### config.mk
export PLATFORM = ihp-sg13g2
export DESIGN_NAME = instruction_fetch_unit
export DESIGN_NICKNAME = d
export VERILOG_FILES = /design/src/rtl/instruction_fetch_unit.sv
export SDC_FILE = /design/constraint.sdc
export NUM_CORES = 1
export LEC_CHECK = 0
export BUFFER_PORTS_ARGS = -buffer_cell sg13g2_buf_2
export CORE_MARGIN = 20
export CORE_UTILIZATION = 46
export DETAILED_ROUTE_END_ITERATION = 10
export PLACE_DENSITY_LB_ADDON = 0.3
export SLEW_MARGIN = 20
export SYNTH_ARGS = -nofsm -noshare
export SYNTH_HDL_FRONTEND = slang
export SYNTH_SLANG_ARGS = --single-unit
### constraint.sdc
create_clock -name clk -period 1.95 [get_ports clk]
set_clock_uncertainty 0.05 [all_clocks]
set_input_delay 0.0975 -clock clk [delete_from_list [all_inputs] [get_ports clk]]
set_output_delay 0.0975 -clock clk [all_outputs]
set_load 0.03 [all_outputs]
### src/rtl/instruction_fetch_unit.sv
// Instruction fetch stage: holds the 12-bit PC, reads the one-cycle-latency
// instruction memory, issues each word over a valid/ready handshake, applies
// PC-relative jumps from the control unit, stops on HALT and counts retirements.
module instruction_fetch_unit #(
    parameter logic [11:0] RESET_PC    = 12'h000,
    parameter logic [3:0]  HALT_OPCODE = 4'b1111
) (
    input  logic        clk,
    input  logic        reset,
    output logic [11:0] imem_addr,
    output logic        imem_rd,
    input  logic [15:0] imem_data,
    output logic [15:0] inst,
    output logic        inst_valid,
    input  logic        issue_ready,
    input  logic        jump_taken,
    input  logic [11:0] jump_offset,
    input  logic        resume,
    output logic [11:0] pc,
    output logic        halted,
    output logic [15:0] retire_count
);

    typedef enum logic [1:0] {
        S_FETCH,
        S_WAIT,
        S_ISSUE,
        S_HALT
    } state_t;

    state_t      state;
    state_t      state_next;
    logic [11:0] pc_next;
    logic        transfer;
    logic        is_halt;
    logic        do_resume;

    // The memory is always addressed by the PC; only imem_rd qualifies it.
    assign imem_addr = pc;
    assign transfer  = (state == S_ISSUE) && issue_ready;
    assign is_halt   = (inst[15:12] == HALT_OPCODE);
    assign do_resume = (state == S_HALT) && resume;

    // State register; reset restarts fetching at RESET_PC.
    always_ff @(posedge clk) begin
        // NOTE: sequential state uses non-blocking assignments so every
        // register samples pre-edge values regardless of statement order.
        if (reset) begin
            state <= S_FETCH;
        end else begin
            state <= state_next;
        end
    end

    // Next state, next PC and memory read strobe.
    always_comb begin
        // NOTE: every signal written here gets a default first, so no path
        // can leave one unassigned and infer a latch.
        state_next = state;
        pc_next    = pc;
        imem_rd    = 1'b0;
        unique case (state)
            S_FETCH: begin
                // Keep the strobe low while reset is held so the memory sees
                // no read until the stage actually starts.
                imem_rd    = !reset;
                state_next = S_WAIT;
            end
            S_WAIT: begin
                state_next = S_ISSUE;
            end
            S_ISSUE: begin
                if (issue_ready) begin
                    if (is_halt) begin
                        state_next = S_HALT;
                    end else begin
                        state_next = S_FETCH;
                        pc_next    = jump_taken ? (pc + jump_offset) : (pc + 12'd1);
                    end
                end
            end
            S_HALT: begin
                if (resume) begin
                    state_next = S_FETCH;
                    pc_next    = pc + 12'd1;
                end
            end
        endcase
    end

    // Datapath: PC, instruction register, valid flag, halt flag, retire counter.
    always_ff @(posedge clk) begin
        if (reset) begin
            pc           <= RESET_PC;
            inst         <= 16'h0000;
            inst_valid   <= 1'b0;
            halted       <= 1'b0;
            retire_count <= 16'h0000;
        end else begin
            pc <= pc_next;
            if (state == S_WAIT) begin
                inst       <= imem_data;
                inst_valid <= 1'b1;
            end
            if (transfer) begin
                inst_valid   <= 1'b0;
                retire_count <= retire_count + 16'd1;
                if (is_halt) begin
                    halted <= 1'b1;
                end
            end
            if (do_resume) begin
                halted <= 1'b0;
            end
        end
    end

endmodule

# After elaboration in Yosys (flattened, before gate mapping)
# Cells that the tools add are included.
[classes]
addsub = 3
n_eq_ne = 7
muxes = 10
n_reduce_logical = 10
[op_table]
columns = ["cell", "n"]
rows = [
  ["$mux 12", 4],
  ["$pmux 12 s2", 1],
  ["$add 16x1->16 const B", 1],
  ["$add 12x1->12 const B", 1],
  ["$add 12x12->12", 1],
  ["$pmux 2 s4", 1],
  ["$mux 2", 3],
  ["$ne 2x2->1 const B", 3],
  ["$eq 2x2->1 const B", 2],
  ["$eq 4x4->1 const B", 1],
  ["$reduce_and 2->1", 2],
  ["$reduce_and 4->1", 1],
  ["$reduce_or 2->1", 2],
  ["$eq 2x1->1 const B", 1],
  ["$logic_and 1x1->1", 2],
  ["$logic_not 2->1", 1],
  ["$reduce_bool 2->1", 1],
  ["$logic_not 1->1", 1],
  ["$mux 1", 1],
]
[totals]
register_bits = 48
in_bits = 33
output_inout_bits = 59
elab_cells = 36

# Longest topological paths before layout
# Gate-level depths: netlist of the first run.
[logic_depth]
word_depth = 5
mapped_depth = 10
mapped_depth_nobuf = 9

# Worst setup path before layout of the first run
# No wires, ideal clock.
[synth_path]
path_kind = "register to register"
start = "register pc[1], in the netlist imem_addr[1]"
end = "register pc[11], in the netlist imem_addr[11]"
arrival_ns = 1.587
required_ns = 1.778
setup_slack_ns = 0.191
stages_incl_launch_ff = 11
synth_period_minus_slack_ns = 1.759
path_cell_list = "dfrbpq_1 -> buf_16 -> and4_1 -> and2_1 -> and4_1 -> and2_1 -> nand4_1 -> inv_1 -> nor4_1 -> a221oi_1 -> mux2_1"
[synth_via]
elab_chain_cells = 5
[synth_lines]
columns = ["element", "line_no", "source"]
rows = [
  ["start, declared", "19", "output logic [11:0] pc,"],
  ["start signal, assigned", "100", "pc <= pc_next;"],
  ["$add 12x1->12 or $add 12x12->12 (tied branches)", "78, 85", ""],
  ["$mux 12", "78", "pc_next = jump_taken ? (pc + jump_offset) : (pc + 12'd1);"],
  ["$mux 12", "74", "if (is_halt) begin"],
  ["$mux 12", "73", "if (issue_ready) begin"],
  ["$pmux 12 s2 (*)", "62", "unique case (state)"],
]
# Mark *: on every way between the ends. The rest lies on a longest branch, timed or not. The select of a mux whose other input is x is not followed.
# A chain may end at the register's enable or synchronous reset.

# Final worst setup path of the first run
# Ends and elaborated chain as after synthesis.

==> summary.txt, run 1 <==
Routing
  • Metal3 wire length: 4.65 mm
  • Ratio of routed vias to standard cells: 5.35
  • Total iterations of the first detailed-routing run: 4
  • Total number of vias: 2800
  • Overall routed net length: 11.1 mm
  • Residual DRC: 0
  • Antenna Nets Post-Route: 0
  • Metal4 routed wirelength: 215 um
  • DR WL/cell: 21.2 um
  • Routed Metal2 length: 6.21 mm
  • Count of routing violations after the opening detailed-route iteration: 127

Placed design
  • Routability cong.: 0.518
  • Port Buf Inserts: 91
  • DP Wirelength: 8.92 mm
  • Worst slack at placement: 0.178 ns

Floorplan
  • Core area: 11000 um^2
  • Core Rows: 27
  • Well-Tap Cells: 0
  • Full die area: 22000 um^2
  • Die Ht: 148 um
  • Initial Utilization: 0.489
  • Die boundary width: 148 um
  • I/O pin count: 92

Global route
  • Global-route wire length before repair: 17.2 mm
  • Maximum number of pins on one net before global-route repair: 9
  • Global-route usage over all layers: 0.0687
  • Global-route congestion overflow total: 0
  • Initial antenna violation count: 0
  • Via count of the first global-routing pass: 2845

Timing
  • Number of endpoints failing setup at the final stage: 0
  • Setup TNS Final: 0 ns
  • Max-slew violation count: 0
  • Setup WS post-layout: 0.160 ns
  • Unrepaired setup endpoints after global routing: false
  • Final hold violation count: 0
  • Ratio of final minimum period to clock period: 0.918
  • Transition time of the tightest slew-check pin: 0.236 ns
  • Max transition margin: 0.906
  • Highest attainable clock frequency: 559 MHz
  • Post-layout minimum cycle time: 1.79 ns
  • Pins over their fanout limit: 0

Logic synthesis
  • Yosys top cell by area: dfrbpq_1
  • Leading cell types by total area after synthesis: dfrbpq_1 (44%), nand2_1 (8.1%), a21oi_1 (6.7%), xor2_1 (5.4%), nor2_1 (5.2%)
  • Post-synthesis average cell area: 14.7 um^2
  • Cells after Synth: 366
  • Synth Register Bits: 48
  • Most instantiated flip-flop cell in the synthesis netlist: dfrbpq_1
  • Mapped cell area: 5390 um^2
  • Proportion of synthesized chip area in sequential cells: 0.436
  • Number of warnings reported in the yosys synthesis log: 1
  • Distinct cells, synth: 37
  • Area fraction of the dominant cell type after synthesis: 0.436

Setup path
  • Max Fanout on Critical Path: 5
  • Nature of the critical path endpoint: flop
  • RR Startpoint: imem_addr[1]
  • Startpoint-to-endpoint class of the critical path: reg2reg
  • Signal arrival time at the worst endpoint: 1.85 ns
  • Startpoint class of the critical path: flop
  • Setup slack of the worst register-to-register path: 0.16 ns
  • Cell depth of the worst flop-to-flop path: 9
  • R2R Path End: imem_addr[11]
  • WP data required: 2.01 ns

Clock tree
  • CTS buffer count: 9
  • Clock Sinks: 48
  • Clock-pin slew reported for the worst setup and hold paths after clock tree synthesis: 0.05 ns
  • Clock tree root driver cell: buf_4
  • Number of H-tree levels: 3
  • Clock latency on the worst-skew pair: 0.23 ns
  • Post-CTS setup repair buffer count: 0
  • Maximum number of buffers from clock root to sink: 2
  • CTS tree: done

Power
  • Leakage component of the power: 292 nW
  • Maximum vdd drop: 0.00653 V
  • Total power divided by cell area: 298 nW/um^2

Hold path
  • Capture endpoint of the worst hold path: state[0]
  • Depth of the worst hold-timing path: 3
  • Worst min-delay path category: in2reg
  • Hold path startpoint: resume

Run
  • Max-Cap Viols: 0

Finish
  • Number of diodes added for antenna fixing: 0
  • Fraction of layout cells with a size suffix above 1: 0.205
  • Net count reported at finish: 558
  • P&R area growth vs syn: 26.7%

Status
  • Run status: complete, no violations
==> cell usage after synthesis (2+ instances only) <==
cell type / number
buf_8: 2
nand3b_1: 5
and4_1: 5
a21o_1: 3
a221oi_1: 4
dfrbpq_1: 48
xor2_1: 20
and3_1: 5
buf_1: 23
nand2b_1: 3
nand4_1: 7
or2_1: 5
nor4_1: 3
xnor2_1: 10
nor3_1: 9
nand3_1: 11
a21oi_1: 40
nor2_2: 2
and2_1: 7
nor2b_1: 4
inv_1: 9
nor2_1: 39
or3_1: 3
o21ai_1: 23
nand2_1: 60
a22oi_1: 5
==> layout make-up <==
cell class | instances | area (um^2)
timing repair buffer | 129 | 1260
clock buffer | 9 | 131
sequential | 48 | 2350
inverter | 9 | 49.0
tie | 48 | 348
fill | 612 | 4190
multi-input combinational | 280 | 2700
==> cell usage in the layout (no fill, tap or decap), drive strengths merged <==
master	Yosys	layout
and4	6	6
buf	27	121
tiehi	1	48
and2	7	7
nand2	61	61
xor2	20	20
or4	1	1
or3	4	4
dlygate4sd3	0	17
nor4	3	3
nand2b	3	3
nand3	11	11
nand4	7	7
xnor2	10	10
mux2	1	1
nor3	9	9
a21o	3	3
or2	6	6
a221oi	4	4
dfrbpq	48	48
nand3b	5	5
a21oi	40	40
a22oi	5	5
and3	6	6
nor2b	4	4
inv	9	9
o21ai	23	23
nor2	41	41
==> metal layers <==
| layer | global-route usage | part of all wire |
|---|---|---|
| Metal3 | 0.103 | 0.42 |
| Metal4 | 0 | 0.019 |
| Metal2 | 0.181 | 0.56 |
| Metal5 | 0 | 0 |
==> sequential cells by signal, indices dropped and copies added (netlist names) <==
name and count:
inst 16, retire_count 16, halted 1, state 2, inst_valid 1, imem_addr 12
==> kinds of logic (layout without fill, tap and decap cells) <==
kind of cell	count (synthesis)	in the layout	share of synthesized area
simple gates	174	174	0.282
xor+xnor	30	30	0.0808
mux	1	1	0.00336
other cells	1	48	0.00135
compound gates	75	75	0.134
buf+inv	37	147	0.0626
flops	48	48	0.436
==> worst max path at each step <==
| stage | from | to | cells after the start |
|---|---|---|---|
| 5_1_grt | imem_addr[2] | imem_addr[11] | 9 |
| 2_1_floorplan | imem_addr[1] | imem_addr[11] | 10 |
| 4_1_cts | state[1] | retire_count[15] | 9 |
| 6_report | imem_addr[1] | imem_addr[11] | 9 |
| 3_5_place_dp | state[1] | retire_count[15] | 9 |
| 3_3_place_gp | state[1] | retire_count[15] | 9 |
==> critical path, cell delays in order, from the launching register on <==
cell,delay [ns]
dfrbpq_1,0.23
a22oi_1,0.12
or4_1,0.22
a22oi_1,0.19
o21ai_1,0.13
nand4_1,0.11
a21oi_1,0.13
or2_1,0.13
a221oi_1,0.17
mux2_1,0.19
==> through the flow <==
| stage | std cells | hold WS (ns) | instance area (um^2) | power [mW] | util |
|---|---|---|---|---|---|
| 2_1_floorplan | 413 | 0.153 | 5730 | 1.56 | - |
| 3_3_place_gp | 497 | 0.218 | 6420 | 1.65 | 0.583 |
| 3_5_place_dp | 497 | 0.222 | 6420 | 1.65 | 0.583 |
| 4_1_cts | 522 | 0.000794 | 6810 | 2.05 | 0.618 |
| 5_1_grt | 523 | 0.0551 | 6830 | 2.11 | 0.620 |
| 6_report | 523 | 0.0570 | 6830 | 2.04 | 0.620 |
==> where the power goes <==
part           switching (mW)  internal, mW
Combinational           0.159         0.104
Clock                   0.210         0.170
Sequential             0.0182          1.37
Total                   0.387          1.65
==> timing repair <==
item | 4_1_cts | 5_1_grt
hold endpoints to repair | 16 | 1
resized for setup | 0 | 0
hold buffers | 16 | 1
Note: power is estimated with default switching activity, not from simulation.
==> run 2: changes to the inputs <==
--- a/config.mk
+++ b/config.mk
@@ -6,6 +6,7 @@
 export NUM_CORES = 1
 export LEC_CHECK = 0
 export BUFFER_PORTS_ARGS = -buffer_cell sg13g2_buf_2
+export CORE_ASPECT_RATIO = 1.75
 export CORE_MARGIN = 20
 export CORE_UTILIZATION = 46
 export DETAILED_ROUTE_END_ITERATION = 10
==> run 2 against run 1 <==
Register-to-register slack about the same. Die area grew 1.6%. Combinational power is 8.0% lower. Clock power up 50%. Sequential share of layout area up 0.93 points. Via count down 2.2%. Final area is 2.6% lower. Final cell count shrank 2.9%. Fmax is 0.78% higher. Global-route usage increased by 0.13 points. Critical path type unchanged. Largest cell class unchanged. Largest power group unchanged.
==> summary.txt, run 2 (synthesized netlist as in run 1, its figures left out) <==
Status
  • Run status: complete, no violations

Routing
  • Routed Metal2 length: 6.44 mm (+3.8%)
  • Total number of vias: 2738 (-2.2%)
  • Metal3 wire length: 4.30 mm (-7.6%)
  • Count of routing violations after the opening detailed-route iteration: 126 (-0.79%)
  • Residual DRC: 0 (unchanged)
  • DR WL/cell: 21.7 um (+2.7%)
  • Ratio of routed vias to standard cells: 5.39 (+0.67%)
  • Metal4 routed wirelength: 304 um (+41%)
  • Antenna Nets Post-Route: 0 (unchanged)
  • Total iterations of the first detailed-routing run: 4 (unchanged)
  • Overall routed net length: 11.0 mm (-0.25%)

Finish
  • Fraction of layout cells with a size suffix above 1: 0.213 (+0.00801)
  • P&R area growth vs syn: 23.4%
  • Fin area: 6650 um^2 (-2.6%)
  • Number of diodes added for antenna fixing: 0 (unchanged)
  • Leading cell type in the layout, fill and taps excluded: buf_2
  • Most frequent cells in the layout: buf_2 (92), nand2_1 (60), dfrbpq_1 (48), tiehi (48), a21oi_1 (40)
  • Net count reported at finish: 543 (-2.7%)
  • Total of fill cells in the finished design: 670 (+9.5%)

Timing
  • Worst Hold Slack: 0.0449 ns (-0.0121 ns)
  • Post-layout minimum cycle time: 1.78 ns (-0.0138 ns)
  • Unrepaired setup endpoints after global routing: false
  • Setup WS post-layout: 0.174 ns (+0.0138 ns)
  • Transition time of the tightest slew-check pin: 0.249 ns (+0.0138 ns)
  • Highest attainable clock frequency: 563 MHz (+0.78%)
  • Setup TNS Final: 0 ns (unchanged)
  • Pins over their fanout limit: 0 (unchanged)
  • Number of endpoints failing setup at the final stage: 0 (unchanged)
  • Final hold violation count: 0 (unchanged)
  • Max-slew violation count: 0 (unchanged)
  • Ratio of final minimum period to clock period: 0.911 (-0.00708)
  • Max transition margin: 0.901 (-0.00550)

Clock tree
  • Clock tree root driver cell: buf_8
  • Clock latency on the worst-skew pair: 0.17 ns (-0.06 ns)
  • CTS buffer count: 9 (unchanged)
  • Number of H-tree levels: 3 (unchanged)
  • Maximum number of buffers from clock root to sink: 2 (unchanged)
  • Clock Sinks: 48 (unchanged)
  • Clock-pin slew reported for the worst setup and hold paths after clock tree synthesis: 0.03 ns (-0.02 ns)
  • CTS tree: done

Floorplan
  • I/O pin count: 92 (unchanged)
  • Full die area: 22300 um^2 (+1.6%)
  • Core Rows: 37 (+37%)
  • Die Ht: 183 um (+24%)
  • Core area: 11400 um^2 (+3.5%)
  • Initial Utilization: 0.472 (-0.0167)
  • Die boundary width: 122 um (-18%)
  • Well-Tap Cells: 0 (unchanged)

Hold path
  • Hold path startpoint: imem_data[4]
  • Worst min-delay path category: in2reg

Setup path
  • WP data required: 1.95 ns (-0.06 ns)
  • Origin of the worst setup path: state[1]
  • Setup slack of the worst register-to-register path: 0.17 ns (about the same)
  • RR Startpoint: state[1]
  • Startpoint class of the critical path: flop
  • Nature of the critical path endpoint: flop
  • Startpoint-to-endpoint class of the critical path: reg2reg
  • Max Fanout on Critical Path: 7 (+2)
  • Signal arrival time at the worst endpoint: 1.77 ns (-0.08 ns)

Global route
  • GR Metal3 Demand/Resource: 0.0990 (-0.00433)
  • Global-route congestion overflow total: 0 (unchanged)
  • Global-route wire length before repair: 17.5 mm (+1.3%)
  • Global-route usage over all layers: 0.0701 (+0.00132)
  • Maximum number of pins on one net before global-route repair: 9 (unchanged)
  • GRT Metal2 Usage: 0.190 (+0.00911)
  • Initial antenna violation count: 0 (unchanged)
  • Global-route track usage on Metal4: 0 (unchanged)
  • Via count of the first global-routing pass: 2774 (-2.5%)
  • Gr busiest metal: Metal2

Power
  • Fraction of power spent switching nets: 0.183 (-0.00740)
  • Total power divided by cell area: 332 nW/um^2 (+12%)
  • Internal: 1.81 mW (+9.6%)
  • Share of total power in combinational logic: 0.110 (-0.020)
  • Maximum vdd drop: 0.00338 V (-48%)
  • Clock Power Share: 0.257 (+0.070)
  • Sequential power share: 0.633 (-0.051)
  • Leakage component of the power: 321 nW (+10%)
  • Net switching power of the design: 0.404 mW (+4.4%)

Placed design
  • Port Buf Inserts: 91 (unchanged)
  • Routability cong.: 0.523 (+1.0%)
  • DP Wirelength: 9.19 mm (+3.1%)
  • Worst slack at placement: 0.183 ns (+0.00456 ns)
  • Area of placed instances: 6420 um^2 (about the same)

Run
  • Max-Cap Viols: 0 (unchanged)
run 2: what timing repair did:
| action | in CTS | in global routing |
|---|---|---|
| setup buffers | 0 | 2 |
| endpoints found under the setup margin | 0 | 1 |
| gates resized for setup | 0 | 0 |
| hold buffers | 0 | 0 |
run 2: cell type report:
class / instances / area, um^2 / area share
Sequential cell: 48 / 2350 / 0.354
Clock buffer: 9 / 212 / 0.0319
Multi-Input combinational cell: 280 / 2700 / 0.405
Inverter: 9 / 49.0 / 0.00736
Tie cell: 48 / 348 / 0.0524
Timing Repair Buffer: 114 / 994 / 0.149
run 2: final timing paths:
| kind | endpoint | cells past startpoint |
|---|---|---|
| max reg2reg | retire_count[15] | 9 |
| min reg2reg | inst[4] | 2 |
| max | retire_count[15] | 9 |
| min | inst[4] | 3 |
run 2: routing by layer:
metal   vias to the layer above  share of wire
Metal5                        -              0
Metal2                     1166           0.58
Metal4                        0          0.028
Metal3                       59           0.39
Metal1                     1513              -
run 2: critical path, cell delays in order, from the launching register on:
cell and delay [ns]:
dfrbpq_1 0.23, nand3b_1 0.16, nor2_2 0.11, and3_2 0.18, nand4_1 0.19, nor2_2 0.13, and4_1 0.25, nand4_1 0.16
xor2_1 0.13, nor2_1 0.06
run 2: per-stage QoR:
| stage | power (mW) | instances | utilization |
|---|---|---|---|
| floorplan | 1.56 | 413 | - |
| global placement | 1.65 | 497 | 0.563 |
| detailed placement | 1.65 | 497 | 0.563 |
| CTS | 2.23 | 506 | 0.582 |
| global route | 2.29 | 508 | 0.583 |
| finish | 2.21 | 508 | 0.583 |
run 2: power groups by stage:
stage	sequential (mW)	clock, mW	combinational (mW)
final	1.40	0.569	0.243
after global routing	1.40	0.620	0.271
after global placement	1.41	0	0.239
after floorplan	1.44	0	0.129
after CTS	1.40	0.584	0.243
after detailed placement	1.41	0	0.242
==> run 3: changes to the inputs <==
--- a/config.mk
+++ b/config.mk
@@ -10,7 +10,7 @@
 export CORE_MARGIN = 20
 export CORE_UTILIZATION = 46
 export DETAILED_ROUTE_END_ITERATION = 10
-export PLACE_DENSITY_LB_ADDON = 0.3
+export PLACE_DENSITY = 0.74
 export SLEW_MARGIN = 20
 export SYNTH_ARGS = -nofsm -noshare
 export SYNTH_HDL_FRONTEND = slang
==> run 3 against run 2 <==
Utilization shrank 0.13 points. Combinational power is essentially flat. Sequential share of layout area grew 0.077 points. Hold slack lost 0.0014 ns. Critical path type unchanged.
==> summary.txt, run 3 (synthesized netlist as in run 1, its figures left out) <==
Global route
  • Initial antenna violation count: 0 (unchanged)
  • Global-route wire length before repair: 17.6 mm (+0.70%)
  • Global-route usage over all layers: 0.0703 (+0.000231)
  • Maximum number of pins on one net before global-route repair: 9 (unchanged)
  • Global-route congestion overflow total: 0 (unchanged)
  • Via count of the first global-routing pass: 2729 (-1.6%)

Setup path
  • Origin of the worst setup path: state[1]
  • Startpoint class of the critical path: flop
  • Max Fanout on Critical Path: 7 (unchanged)
  • Critical Path Slowest Stage Cell: dfrbpq_1
  • Signal arrival time at the worst endpoint: 1.79 ns (+0.02 ns)
  • CP delay by family, top: simple AND/OR/NAND/NOR gates
  • Capture point of the worst path: retire_count[15]
  • R2R Path End: retire_count[15]
  • Count of buffer and inverter cells on the critical path: 0 (unchanged)
  • Critical path depth: 9 (unchanged)
  • Worst stage delay on the critical path: 0.23 ns (-0.02 ns)
  • Setup slack of the worst register-to-register path: 0.16 ns (about the same)
  • RR Startpoint: state[1]
  • Chain of cells forming the critical path: nand3b_1 -> nor2_2 -> and3_2 -> nand4_1 -> nor2_2 -> and4_1 -> nand4_1 -> xor2_1 -> nor2_1
  • Startpoint-to-endpoint class of the critical path: reg2reg
  • Cell depth of the worst flop-to-flop path: 9 (unchanged)
  • WP data required: 1.95 ns (about the same)
  • Nature of the critical path endpoint: flop

Routing
  • Overall routed net length: 11.0 mm (about the same)
  • Antenna Nets Post-Route: 0 (unchanged)
  • Metal4 routed wirelength: 337 um (+11%)
  • Total iterations of the first detailed-routing run: 4 (unchanged)
  • Ratio of routed vias to standard cells: 5.47 (+1.5%)
  • Residual DRC: 0 (unchanged)
  • Routed Metal2 length: 6.45 mm (+0.17%)
  • DR WL/cell: 21.8 um (+0.39%)
  • Total number of vias: 2768 (+1.1%)
  • Metal3 wire length: 4.25 mm (-1.0%)
  • Count of routing violations after the opening detailed-route iteration: 204 (+62%)

Timing
  • Ratio of final minimum period to clock period: 0.916 (+0.00556)
  • Final hold violation count: 0 (unchanged)
  • Post-layout minimum cycle time: 1.79 ns (+0.0108 ns)
  • Unrepaired setup endpoints after global routing: false
  • Max transition margin: 0.907 (+0.00664)
  • Highest attainable clock frequency: 560 MHz (-0.61%)
  • Number of endpoints failing setup at the final stage: 0 (unchanged)
  • Transition time of the tightest slew-check pin: 0.233 ns (-0.0167 ns)
  • Setup TNS Final: 0 ns (unchanged)
  • Pins over their fanout limit: 0 (unchanged)
  • Max-slew violation count: 0 (unchanged)

Power
  • Share of total power in combinational logic: 0.109 (about the same)
  • Fraction of power spent switching nets: 0.185 (+0.00202)
  • Maximum vdd drop: 0.00507 V (+50%)
  • Internal: 1.81 mW (about the same)
  • Net switching power of the design: 0.410 mW (+1.3%)
  • Leakage component of the power: 325 nW (+1.2%)
  • Sequential power share: 0.632 (about the same)
  • Total power divided by cell area: 334 nW/um^2 (+0.41%)
  • Clock Power Share: 0.259 (+0.002)

Clock tree
  • Post-CTS setup repair buffer count: 0 (unchanged)
  • Number of H-tree levels: 3 (unchanged)
  • Clock tree root driver cell: buf_8
  • Maximum number of buffers from clock root to sink: 2 (unchanged)
  • CTS buffer count: 9 (unchanged)
  • Clock latency on the worst-skew pair: 0.17 ns (about the same)
  • Clock Sinks: 48 (unchanged)
  • CTS tree: done
  • Clock-pin slew reported for the worst setup and hold paths after clock tree synthesis: 0.03 ns (about the same)
  • Resized cells post-CTS: 0 (unchanged)
  • Hold Buf Count CTS: 0 (unchanged)

Placed design
  • DP Wirelength: 9.17 mm (-0.20%)
  • Number of placed instances with taps included: 497 (unchanged)
  • Routability cong.: 0.517 (-1.1%)
  • Port Buf Inserts: 91 (unchanged)

Finish
  • Final Instance Count excl. Fillers: 506 (-0.39%)
  • Number of diodes added for antenna fixing: 0 (unchanged)
  • P&R area growth vs syn: 23.1%
  • Fraction of layout cells with a size suffix above 1: 0.213 (+0.000840)
  • Most frequent cells in the layout: buf_2 (92), nand2_1 (60), dfrbpq_1 (48), tiehi (48), a21oi_1 (40)
  • Net count reported at finish: 541 (-0.37%)
  • Leading cell type in the layout, fill and taps excluded: buf_2

Status
  • Run status: complete, no violations

Floorplan
  • Core Rows: 37 (unchanged)
  • Full die area: 22300 um^2 (unchanged)
  • Core area: 11400 um^2 (unchanged)
  • Die boundary width: 122 um (unchanged)
  • I/O pin count: 92 (unchanged)
  • Initial Utilization: 0.472 (unchanged)
  • Well-Tap Cells: 0 (unchanged)
  • Die Ht: 183 um (unchanged)

Hold path
  • Depth of the worst hold-timing path: 3 (unchanged)
  • Worst min-delay path category: in2reg

Run
  • Max-Cap Viols: 0 (unchanged)
run 3: power groups by stage:
stage | clock network [mW] | registers (mW) | logic, mW
4_1_cts | 0.590 | 1.40 | 0.242
3_5_place_dp | 0 | 1.41 | 0.241
3_3_place_gp | 0 | 1.41 | 0.238
6_report | 0.575 | 1.40 | 0.241
5_1_grt | 0.630 | 1.40 | 0.268
2_1_floorplan | 0 | 1.44 | 0.129
run 3: through the flow:
step | total power, mW | instance area [um^2] | hold slack [ns] | util | setup slack, ns
6_report | 2.22 | 6640 | 0.0435 | 0.582 | 0.163
3_5_place_dp | 1.65 | 6420 | 0.224 | 0.563 | 0.168
2_1_floorplan | 1.56 | 5730 | 0.153 | - | 0.191
4_1_cts | 2.23 | 6640 | 0.0336 | 0.582 | 0.150
5_1_grt | 2.30 | 6640 | 0.0289 | 0.582 | 0.00584
3_3_place_gp | 1.65 | 6420 | 0.219 | 0.563 | 0.228
run 3: worst reg2reg max path: stages (launching register included):
cell      delay, ns
dfrbpq_1       0.23
nand3b_1       0.18
nor2_2         0.12
and3_2         0.19
nand4_1        0.20
nor2_2         0.14
and4_1         0.23
nand4_1        0.15
xor2_1         0.12
nor2_1         0.06
run 3: how the worst min path moves through the flow:
stage / start / to / slack [ns]
floorplan: imem_data[0] / inst[0] / 0.15
global placement: imem_data[9] / inst[9] / 0.22
detailed placement: imem_data[8] / inst[8] / 0.22
CTS: imem_data[8] / inst[8] / 0.03
global route: imem_data[8] / inst[8] / 0.03
finish: imem_data[8] / inst[8] / 0.04
run 3: cell type report:
cell class / count / area (um^2)
fillers: 669 / 4780
multi-input cells: 280 / 2700
flip-flops and latches: 48 / 2350
repair buffers: 112 / 980
tie cells: 48 / 348
clock buffers: 9 / 212
inverters: 9 / 49.0
run 3: per-layer routing:
metal   track usage  vias up  part of all wire
Metal1            -     1511                 -
Metal2        0.198     1193              0.58
Metal5            0        -                 0
Metal4            0        0             0.031
Metal3       0.0939       64              0.38
